File: src/rtl/spi_pkg.sv
// spi_pkg: shared register offsets, CTRL/STATUS bit indices, FSM encoding and AHB constants for the SPI slave
package spi_pkg;
  localparam logic [1:0] SPI_REG_DATA = 2'd0;
  localparam logic [1:0] SPI_REG_CTRL = 2'd1;
  localparam logic [1:0] SPI_REG_STATUS = 2'd2;
  localparam int CTRL_EN = 0;
  localparam int CTRL_CPOL = 1;
  localparam int CTRL_CPHA = 2;
  localparam int STAT_RX_EMPTY = 0;
  localparam int STAT_RX_FULL = 1;
  localparam int STAT_TX_EMPTY = 2;
  localparam int STAT_TX_FULL = 3;
  localparam int STAT_RXOVF = 4;
  localparam int STAT_TXUDF = 5;
  localparam int STAT_TXOVF = 6;
  localparam int STAT_BUSY = 7;
  localparam logic [1:0] HTRANS_NONSEQ = 2'b10;
  typedef enum logic [1:0] {S_IDLE, S_LOAD, S_SHIFT} spi_state_e;
endpackage

File: src/rtl/spi_slave_shifter.sv
// spi_slave_shifter: SPI pin sync, edge detect, IDLE/LOAD/SHIFT FSM and shift regs; byte pop from TX, byte push to RX, miso/busy/underflow out
module spi_slave_shifter
  import spi_pkg::*;
(
  input  logic       hclk,
  input  logic       hresetn,
  input  logic       en_i,
  input  logic       cpol_i,
  input  logic       cpha_i,
  input  logic       spi_clk_i,
  input  logic       spi_nss_i,
  input  logic       spi_mosi_i,
  input  logic [7:0] tx_data_i,
  input  logic       tx_empty_i,
  output logic       tx_pop_o,
  output logic       tx_udf_o,
  output logic       rx_push_o,
  output logic [7:0] rx_data_o,
  output logic       busy_o,
  output logic       spi_miso_o
);
  spi_state_e state, nxt;
  logic [2:0] clk_q, nss_q;
  logic [1:0] mosi_q;
  logic [2:0] cnt;
  logic [7:0] rx_sr, tx_sr;
  logic cpol_l, cpha_l, toggle, lead, trail, sample, shift, nss_s, nss_fall;
  assign nss_s = nss_q[1];
  assign nss_fall = nss_q[2] & !nss_q[1];
  assign toggle = clk_q[2] ^ clk_q[1];
  assign lead = toggle & (clk_q[2] == cpol_l);
  assign trail = toggle & (clk_q[1] == cpol_l);
  assign sample = cpha_l ? trail : lead;
  assign shift = cpha_l ? lead : trail;
  always_ff @(posedge hclk or negedge hresetn)
    if (!hresetn) begin
      clk_q <= '0;
      nss_q <= '1;
      mosi_q <= '0;
      state <= S_IDLE;
    end else begin
      clk_q <= {clk_q[1:0], spi_clk_i};
      nss_q <= {nss_q[1:0], spi_nss_i};
      mosi_q <= {mosi_q[0], spi_mosi_i};
      state <= nxt;
    end
  always_comb
    nxt = (!en_i || nss_s) ? S_IDLE :
          (state == S_IDLE) ? (nss_fall ? S_LOAD : S_IDLE) :
          (state == S_LOAD) ? S_SHIFT :
          (sample && cnt == 3'd7) ? S_LOAD : S_SHIFT;
  always_comb begin
    tx_pop_o = state == S_LOAD && !tx_empty_i;
    tx_udf_o = state == S_LOAD && tx_empty_i;
    rx_push_o = state == S_SHIFT && sample && cnt == 3'd7 && en_i && !nss_s;
    rx_data_o = {rx_sr[6:0], mosi_q[1]};
    busy_o = state != S_IDLE;
    spi_miso_o = (!nss_s && en_i) ? tx_sr[7] : 1'b1;
  end
  // Shift edges only move data once a bit has been sampled in this frame, so
  // the first leading edge (CPHA=1) and the trailing edge after the 8th sample
  // (CPHA=0) leave the freshly loaded bit 7 on miso.
  always_ff @(posedge hclk or negedge hresetn)
    if (!hresetn) begin
      cnt <= '0;
      rx_sr <= '0;
      tx_sr <= 8'hFF;
      cpol_l <= 1'b0;
      cpha_l <= 1'b0;
    end else begin
      if (state == S_IDLE) {cpol_l, cpha_l} <= {cpol_i, cpha_i};
      if (nxt == S_IDLE) cnt <= '0;
      else if (state == S_SHIFT && sample) cnt <= cnt + 3'd1;
      if (state == S_SHIFT && sample) rx_sr <= rx_data_o;
      if (state == S_LOAD) tx_sr <= tx_empty_i ? 8'hFF : tx_data_i;
      else if (state == S_SHIFT && shift && cnt != 3'd0) tx_sr <= {tx_sr[6:0], 1'b1};
    end
endmodule

File: src/rtl/sync_fifo.sv
// sync_fifo: DEPTH-entry FIFO; wen_i/wdata_i push, ren_i pops, rdata_o shows head, full_o/empty_o status
module sync_fifo #(
  parameter int DWIDTH = 8,
  parameter int DEPTH = 16
) (
  input  logic              hclk,
  input  logic              hresetn,
  input  logic              wen_i,
  input  logic [DWIDTH-1:0] wdata_i,
  input  logic              ren_i,
  output logic [DWIDTH-1:0] rdata_o,
  output logic              full_o,
  output logic              empty_o
);
  localparam int AW = $clog2(DEPTH);
  logic [DWIDTH-1:0] mem [DEPTH];
  logic [AW:0] wptr, rptr;
  logic push, pop;
  assign push = wen_i & (!full_o | ren_i);
  assign pop = ren_i & !empty_o;
  assign empty_o = wptr == rptr;
  assign full_o = (wptr[AW] != rptr[AW]) && (wptr[AW-1:0] == rptr[AW-1:0]);
  assign rdata_o = mem[rptr[AW-1:0]];
  always_ff @(posedge hclk or negedge hresetn)
    if (!hresetn) begin
      wptr <= '0;
      rptr <= '0;
    end else begin
      if (push) wptr <= wptr + 1'b1;
      if (pop) rptr <= rptr + 1'b1;
    end
  always_ff @(posedge hclk)
    if (push) mem[wptr[AW-1:0]] <= wdata_i;
endmodule

File: src/rtl/ahb_spi_slave.sv
// ahb_spi_slave: AHB-Lite SPI target; AHB h* ports for DATA/CTRL/STATUS, spi_clk/nss/mosi in, spi_miso out, irq_o level
module ahb_spi_slave
  import spi_pkg::*;
#(
  parameter int AWIDTH = 32,
  parameter int DWIDTH = 32,
  parameter int DEPTH = 16
) (
  input  logic              hclk,
  input  logic              hresetn,
  input  logic              hsel_i,
  input  logic              hwrite_i,
  input  logic              hready_i,
  input  logic [1:0]        htrans_i,
  input  logic [2:0]        hsize_i,
  input  logic [2:0]        hburst_i,
  input  logic [AWIDTH-1:0] haddr_i,
  input  logic [DWIDTH-1:0] hwdata_i,
  output logic              hreadyout_o,
  output logic              hresp_o,
  output logic [DWIDTH-1:0] hrdata_o,
  input  logic              spi_clk_i,
  input  logic              spi_nss_i,
  input  logic              spi_mosi_i,
  output logic              spi_miso_o,
  output logic              irq_o
);
  logic dp_valid, dp_write, rd, wr, rx_pop, tx_push, ctrl_wr, stat_wr;
  logic [1:0] dp_addr;
  logic [2:0] ctrl;
  logic rxovf, txudf, txovf, busy;
  logic rx_push, rx_full, rx_empty, tx_pop, tx_udf, tx_full, tx_empty;
  logic [7:0] rx_data, rx_head, tx_head, status;
  logic unused;
  assign unused = ^{hsize_i, hburst_i, haddr_i[AWIDTH-1:4], haddr_i[1:0], hwdata_i[DWIDTH-1:8]};
  assign hreadyout_o = 1'b1;
  assign hresp_o = 1'b0;
  always_ff @(posedge hclk or negedge hresetn)
    if (!hresetn) begin
      dp_valid <= 1'b0;
      dp_write <= 1'b0;
      dp_addr <= '0;
    end else if (hready_i) begin
      dp_valid <= hsel_i && ((htrans_i & HTRANS_NONSEQ) != 2'b00);
      dp_write <= hwrite_i;
      dp_addr <= haddr_i[3:2];
    end
  always_comb begin
    rd = dp_valid & !dp_write;
    wr = dp_valid & dp_write;
    rx_pop = rd && dp_addr == SPI_REG_DATA && !rx_empty;
    tx_push = wr && dp_addr == SPI_REG_DATA;
    ctrl_wr = wr && dp_addr == SPI_REG_CTRL;
    stat_wr = wr && dp_addr == SPI_REG_STATUS;
    status = {busy, txovf, txudf, rxovf, tx_full, tx_empty, rx_full, rx_empty};
    hrdata_o = !rd ? '0 :
               dp_addr == SPI_REG_DATA ? DWIDTH'(rx_empty ? 8'h00 : rx_head) :
               dp_addr == SPI_REG_CTRL ? DWIDTH'(ctrl) :
               dp_addr == SPI_REG_STATUS ? DWIDTH'(status) : '0;
    irq_o = (!rx_empty | rxovf | txudf | txovf) & ctrl[CTRL_EN];
  end
  // A push into a full FIFO only succeeds when the other side pops in the same cycle.
  always_ff @(posedge hclk or negedge hresetn)
    if (!hresetn) begin
      ctrl <= '0;
      rxovf <= 1'b0;
      txudf <= 1'b0;
      txovf <= 1'b0;
    end else begin
      if (ctrl_wr) ctrl <= hwdata_i[2:0];
      rxovf <= (rxovf & !(stat_wr & hwdata_i[STAT_RXOVF])) | (rx_push & rx_full & !rx_pop);
      txudf <= (txudf & !(stat_wr & hwdata_i[STAT_TXUDF])) | tx_udf;
      txovf <= (txovf & !(stat_wr & hwdata_i[STAT_TXOVF])) | (tx_push & tx_full & !tx_pop);
    end
  sync_fifo #(.DWIDTH(8), .DEPTH(DEPTH)) u_rx_fifo (
    .hclk(hclk), .hresetn(hresetn), .wen_i(rx_push), .wdata_i(rx_data), .ren_i(rx_pop),
    .rdata_o(rx_head), .full_o(rx_full), .empty_o(rx_empty)
  );
  sync_fifo #(.DWIDTH(8), .DEPTH(DEPTH)) u_tx_fifo (
    .hclk(hclk), .hresetn(hresetn), .wen_i(tx_push), .wdata_i(hwdata_i[7:0]), .ren_i(tx_pop),
    .rdata_o(tx_head), .full_o(tx_full), .empty_o(tx_empty)
  );
  spi_slave_shifter u_shifter (
    .hclk(hclk), .hresetn(hresetn), .en_i(ctrl[CTRL_EN]), .cpol_i(ctrl[CTRL_CPOL]),
    .cpha_i(ctrl[CTRL_CPHA]), .spi_clk_i(spi_clk_i), .spi_nss_i(spi_nss_i),
    .spi_mosi_i(spi_mosi_i), .tx_data_i(tx_head), .tx_empty_i(tx_empty), .tx_pop_o(tx_pop),
    .tx_udf_o(tx_udf), .rx_push_o(rx_push), .rx_data_o(rx_data), .busy_o(busy),
    .spi_miso_o(spi_miso_o)
  );
endmodule

File: config.mk
export PLATFORM = asap7
export DESIGN_NAME = ahb_spi_slave
export DESIGN_NICKNAME = d
export VERILOG_FILES = /design/src/rtl/spi_pkg.sv /design/src/rtl/spi_slave_shifter.sv /design/src/rtl/sync_fifo.sv /design/src/rtl/ahb_spi_slave.sv
export SDC_FILE = /design/constraint.sdc
export NUM_CORES = 1
export LEC_CHECK = 0
export BUFFER_PORTS_ARGS = -buffer_cell BUFx2_ASAP7_75t_R
export CAP_MARGIN = 20
export CORE_MARGIN = 1
export CORE_UTILIZATION = 30
export CORNER = TC
export DETAILED_ROUTE_END_ITERATION = 8
export SLEW_MARGIN = 20
export SYNTH_ARGS = -nofsm -noshare
export SYNTH_HDL_FRONTEND = slang
export SYNTH_SLANG_ARGS = --single-unit
File: constraint.sdc
# times in ps, capacitances in fF
create_clock -name hclk -period 309 [get_ports hclk]
set_input_delay 15.45 -clock hclk [delete_from_list [all_inputs] [get_ports hclk]]
set_output_delay 15.45 -clock hclk [all_outputs]
set_load 2 [all_outputs]
==> summary.txt, run 1 <==
Run status
  • Status: complete, but fails checks
  • Failing checks: negative setup slack

Synthesis
  • Netlist cell types: 37
  • Sequential fraction of the synthesis area: 0.414
  • Top cells by area, synth: DFFHQNx1 (32%), OA21x2 (11%), DFFASRHQNx1 (9.7%)
  • Area leader, netlist: DFFHQNx1
  • Mean area per synthesized cell: 0.131 sq um
  • FF+latch count, synth: 316
  • Syn. warnings: 1
  • Share of the synthesized area in the top cell type: 0.317
  • Synthesized cell area: 235 sq um
  • Synthesized instance count: 1,801

Timing
  • Tmin final: 395 ps
  • Clk_skew: 9.75 ps
  • Final Slew Violations: 0
  • Max Fclk: 2530 MHz
  • Hold Vio Cnt, Final: 0
  • Post-route clock period utilization: 1.28
  • Setup ws final: -86.3 ps
  • Worst-margin pin slew: 154 ps
  • Setup violators final: 142
  • RSZ-0062 raised after global routing: true
  • Relative slew slack: 0.519

Worst setup path
  • R2R Path End: u_rx_fifo.mem[5][0]
  • Worst path depth: 7
  • Top Family by Delay on Critical Path: buffers and inverters
  • CP Launch Type: flip-flop
  • Critical path class: reg -> out
  • R2r worst-path depth: 10
  • Critical Path Slowest Stage Cell: DFFASRHQNx1
  • RR Startpoint: u_rx_fifo.rptr[0]
  • Critical Path RT: 294 ps
  • Worst Setup EP: hrdata_o[1]
  • Worst EP arrival: 380 ps
  • WP buf/inv: 3
  • Kind of end point of the critical path: primary output
  • Critical path launch point: u_rx_fifo.rptr[0]
  • R2r setup slk: -30 ps
  • Cell chain of the critical path: BUFx10 > INVx1 > NAND2x1 > OA211x2 > OR4x1 > AO32x1 > BUFx3
  • Critical path's largest stage delay: 65 ps
  • CP Max Fanout: 14

Layout
  • Final core utilization: 0.345
  • Most common cell after layout, fill and taps aside: DFFHQNx1
  • Fin nets: 2,066
  • Most frequent cells in the layout: DFFHQNx1 (256), OA21x2 (249), NAND2x1 (234)
  • Layout area overhead: 14.1%
  • Layout cell share with drive strength beyond 1: 0.381
  • N_diodes: 0
  • Fin area: 269 sq um

Clock tree
  • CTS tree: built
  • Max Buffers Root-to-Sink: 3
  • Root Driver: BUFx8
  • Worst-Skew Late Latency: 90 ps
  • CTS Sinks: 316
  • H-tree depth: 1
  • Worst-path clk slew: 17 ps
  • Total CTS buffers: 19

Floorplanning
  • Total core area: 778 sq um
  • Die ar.: 900 sq um
  • Io pins: 116
  • Row cnt: 103
  • Die Wd: 30.0 um
  • Die height: 30.0 um
  • Initial core utilization: 0.303

Detailed routing
  • Total wire length: 5690 um
  • Wire per inst: 2.52 um
  • Number of remaining DRC errors: 0
  • Antenna violation net count after detailed routing: 0
  • Vias/cell: 7.60
  • First drt pass iteration count: 4
  • Drt initial violations: 338
  • Vias: 17,100

Placement
  • GPL Wtd Cong: 0.619
  • Dpl ws: -15.4 ps
  • Number of port buffers: 28
  • Dpl hpwl: 3560 um
  • Placed Area: 246 sq um

Run
  • Max-cap violations: 0

Global route
  • Tot GR Track Use: 0.0734
  • First-pass GRT wire length: 8450 um
  • Largest net degree at the start of global routing: 46
  • Via count of the first global-routing pass: 15,100
  • Total gr overflow: 0

Min path
  • Hold Crit Class: in -> async

Power
  • Leakage: 273 nW
  • Max rail drop VDD: 5.27 mV
  • Power Density: 12,900 nW/um^2
==> layout make-up <==
class | count | area, sq um
inverters | 229 | 10.1
fillers | 3536 | 509
multi-input cells | 1097 | 117
well taps | 258 | 7.52
flip-flops and latches | 316 | 97.4
tie cells | 86 | 3.76
repair buffers | 237 | 25.3
clock buffers | 28 | 7.46
clock inverters | 5 | 0.408
==> state kept, by name, indices dropped and copies added (netlist names), 5 cells and up <==
| name | flops |
|---|---|
| u_tx_fifo.wptr | 5 |
| u_shifter.rx_sr | 7 |
| u_shifter.tx_sr | 8 |
| u_rx_fifo.wptr | 5 |
| u_tx_fifo.rptr | 5 |
| u_rx_fifo.rptr | 5 |
| u_tx_fifo.mem | 128 |
| u_rx_fifo.mem | 128 |
==> stage by stage <==
step / hold slack, ps / std cells / total power [mW] / setup TNS (ps)
after floorplan: -11.2 / 1885 / 2.36 / -13.3
after global placement: 21.9 / 2111 / 2.52 / -125
after detailed placement: 22.0 / 2111 / 2.53 / -244
after CTS: 0.353 / 2245 / 3.48 / -3073
after global routing: 3.22 / 2256 / 3.57 / -3109
final: 2.58 / 2256 / 3.47 / -2539
==> cell usage after synthesis, drive strengths merged <==
master     instances
DFFHQN           256
OA21             249
NAND2            237
INV              229
BUF              158
OR4              145
OA211             95
AO21              80
DFFASRHQN         60
AND2              53
AND3              47
OR3               29
XNOR2             18
AND5              17
AO211             14
NOR2              13
OA33              13
OAI21             13
XOR2              12
AND4              11
AO32               8
AOI221             8
AOI22              8
OA22               7
OR5                5
AOI21              4
OR2                4
OAI22              3
AO221              1
NAND3              1
NOR3               1
TIEHI              1
TIELO              1
==> cell families (layout without fill, tap and decap cells) <==
| family | Yosys count | in the layout | share of synthesized area |
|---|---|---|---|
| flops | 316 | 316 | 0.414 |
| compound gates | 503 | 503 | 0.238 |
| other cells | 2 | 86 | 0.000372 |
| xor+xnor | 30 | 30 | 0.0204 |
| buf+inv | 387 | 499 | 0.0963 |
| simple gates | 563 | 564 | 0.231 |
==> report_power, final <==
part           internal [mW]  switching [mW]
clock network          0.513           0.442
logic                  0.523           0.558
registers               1.35          0.0845
==> worst min path at each step <==
stage                 from                   to  slack (ps)  depth (start not counted)
6_report           hresetn  u_shifter.mosi_q[0]           3                          5
4_1_cts        hwdata_i[6]  u_tx_fifo.mem[0][6]         0.4                          3
3_5_place_dp    spi_mosi_i  u_shifter.mosi_q[0]          22                          1
5_1_grt            hresetn  u_shifter.mosi_q[0]           3                          5
2_1_floorplan      hresetn   u_shifter.nss_q[0]         -11                          0
3_3_place_gp    spi_mosi_i  u_shifter.mosi_q[0]          22                          1
==> routing by layer <==
layer,vias up,track usage,wire length (um)
M2,9554,0.187,2350
M4,92,0.0148,581
M1,6468,-,-
M3,1033,0.144,2650
M6,0,0,0
M5,0,0.0108,111
M7,-,0,0
==> tightest hold or removal path: stages <==
cell and delay, ps:
BUFx2 13, BUFx2 15, BUFx2 15, BUFx2 17, BUFx2 55
==> what timing repair did <==
item                                    4_1_cts  5_1_grt
resized for setup                            78       29
cloned                                       19        3
hold buffers                                 62        1
endpoints found under the hold margin       166        2
endpoints found under the setup margin      161      183
setup buffers                                20       17
pin swaps                                    63       64
No activity file was read; power rests on OpenSTA's default activity.
==> inputs of run 2 (changes only) <==
CAP_MARGIN = unset   (was 20)
CORE_UTILIZATION = 35   (was 30)
==> summary.txt, run 2 (synthesized netlist as in run 1, its figures left out) <==
Min path
  • Hold path depth: 5
  • Hold Crit Class: in -> reg

Detailed routing
  • Vias: 17,300 (+0.85%)
  • Drt initial violations: 427 (+26%)
  • Antenna violation net count after detailed routing: 0 (unchanged)
  • First drt pass iteration count: 6 (+2)
  • Wire per inst: 2.56 um (+1.3%)
  • Number of remaining DRC errors: 0 (unchanged)
  • Vias/cell: 7.66 (+0.85%)
  • Total wire length: 5770 um (+1.3%)

Placement
  • GPL Wtd Cong: 0.620 (about the same)
  • Number of port buffers: 28 (unchanged)
  • Dpl hpwl: 3570 um (+0.46%)
  • Dpl cells: 2,096 (-0.71%)

Worst setup path
  • Critical path class: reg -> out
  • Critical Path RT: 294 ps (about the same)
  • CP Launch Type: flip-flop
  • Kind of end point of the critical path: primary output
  • CP Max Fanout: 14 (unchanged)
  • Worst EP arrival: 390 ps (+10 ps)
  • R2r worst-path depth: 10 (unchanged)

Timing
  • Setup ws final: -96.3 ps (-9.98 ps)
  • Relative slew slack: 0.460 (-0.0584)
  • Max Fclk: 2470 MHz (-2.5%)
  • Post-route clock period utilization: 1.31 (+0.0323)
  • Setup violators final: 142 (unchanged)
  • Final Slew Violations: 0 (unchanged)
  • RSZ-0062 raised after global routing: true
  • Worst-margin pin slew: 173 ps (+18.7 ps)
  • Hold Vio Cnt, Final: 0 (unchanged)
  • Final Hold Slack: 4.38 ps (+1.80 ps)
  • Clk_skew: 10.4 ps (+0.612 ps)
  • Tmin final: 405 ps (+9.98 ps)

Global route
  • Via count of the first global-routing pass: 15,200 (+0.59%)
  • Total gr overflow: 0 (unchanged)
  • Tot GR Track Use: 0.0839 (+0.0104)
  • M2 Resource Use GR: 0.203 (+0.0160)
  • M3 GRT Util: 0.174 (+0.0294)
  • First-pass GRT wire length: 8480 um (+0.32%)
  • M4 usage: 0.0122 (-0.00262)
  • Gr busiest metal: M2
  • Largest net degree at the start of global routing: 99 (+120%)

Layout
  • Layout cell share with drive strength beyond 1: 0.389 (+0.00812)
  • Fin nets: 2,084 (+0.87%)
  • Layout area overhead: 16.1%
  • Final non-filler cell total: 2,256 (unchanged)
  • N_diodes: 0 (unchanged)
  • Number of fillers in the final layout: 3,210 (-9.2%)
  • Most common cell after layout, fill and taps aside: DFFHQNx1
  • Most frequent cells in the layout: DFFHQNx1 (256), OA21x2 (249), NAND2x1 (230)

Clock tree
  • Total CTS buffers: 20 (+1)
  • Max Buffers Root-to-Sink: 3 (unchanged)
  • Root Driver: BUFx8
  • H-tree depth: 1 (unchanged)
  • Worst-path clk slew: 18 ps (about the same)
  • CTS tree: built
  • CTS Sinks: 316 (unchanged)
  • Worst-Skew Late Latency: 93 ps (+3 ps)

Floorplanning
  • Row cnt: 95 (-7.8%)
  • Io pins: 116 (unchanged)
  • Die Wd: 27.9 um (-6.9%)
  • Total core area: 663 sq um (-15%)
  • Initial core utilization: 0.355 (+0.0522)
  • Die ar.: 780 sq um (-13%)
  • Die height: 27.9 um (-6.9%)

Power
  • Power Density: 13,300 nW/um^2 (+2.5%)
  • Leakage: 284 nW (+3.9%)
  • Tot Pwr: 3.63 mW (+4.4%)
  • Max rail drop VDD: 5.29 mV (+0.49%)

Run status
  • Status: complete, but fails checks
  • Failing checks: negative setup slack

Run
  • Max-cap violations: 0 (unchanged)
-- run 2: cell types whose count changed in the layout (fill, tap and decap cells not counted), moves of 2 or more --
cell,change
BUFx24,+3
BUFx12f,+9
BUFx4f,-4
INVx4,+2
NAND2x2,+4
BUFx2,+13
BUFx8,-2
INVx3,-3
BUFx16f,+2
NAND2x1,-4
BUFx6f,+2
BUFx3,-2
-- run 2: repair_timing --
action	4_1_cts	5_1_grt
resized for setup	82	44
endpoints found under the hold margin	163	0
setup buffers	12	24
hold buffers	69	0
pin swaps	55	52
endpoints found under the setup margin	111	182
cloned	15	7
-- run 2: cell type report --
cell class                 instances  area, sq um  area share
inverter                         229         10.1      0.0370
sequential                       316         97.4       0.356
multi-input combinational       1096          117       0.427
tie                               86         3.76      0.0138
clock inverter                     5         1.02     0.00373
tap                              238         6.94      0.0254
clock buffer                      31         8.73      0.0320
timing repair buffer             255         28.6       0.105
-- run 2: final timing paths --
| kind | start | to | slack [ps] |
|---|---|---|---|
| worst max-delay path | u_rx_fifo.rptr[0] | hrdata_o[7] | -96 |
| worst min-delay path | hwdata_i[7] | u_tx_fifo.mem[1][7] | 4 |
| worst max register to register | u_rx_fifo.rptr[2] | u_rx_fifo.mem[10][4] | -42 |
| worst min register to register | u_shifter.nss_q[0] | u_shifter.nss_q[1] | 40 |
| max in group asynchronous | hresetn | u_shifter.tx_sr[2] | 229 |
| min in group asynchronous | hresetn | u_shifter.clk_q[0] | 5 |
-- run 2: power breakdown --
group	leakage [nW]	switching [mW]	total [mW]	internal [mW]
sequential	65.9	0.0836	1.44	1.35
clock	14.4	0.465	1.07	0.609
combinational	204	0.568	1.12	0.547
total	284	1.12	3.63	2.51
-- run 2: routing by layer --
metal	vias up	wire length [um]
M1	6505	-
M2	9691	2270
M3	963	2860
M4	127	459
M5	4	163
M6	2	1
M7	-	7
-- run 2: critical path: stages, from the launching register on --
cell and delay [ps]:
DFFASRHQNx1 69, BUFx6f 32, BUFx6f 28, NOR2x1 12, AO21x1 27, AND3x1 19
OR4x1 37, AO32x1 38, BUFx2 27
-- run 2: metrics by stage --
stage,utilization,TNS (ps),setup WS [ps],cell area [sq um]
after floorplan,-,-13.3,-0.742,239
after global placement,0.371,-159,-13.9,246
after detailed placement,0.371,-317,-20.5,246
after CTS,0.404,-4184,-95.0,268
after global routing,0.412,-5168,-110,273
final,0.412,-4482,-96.3,273
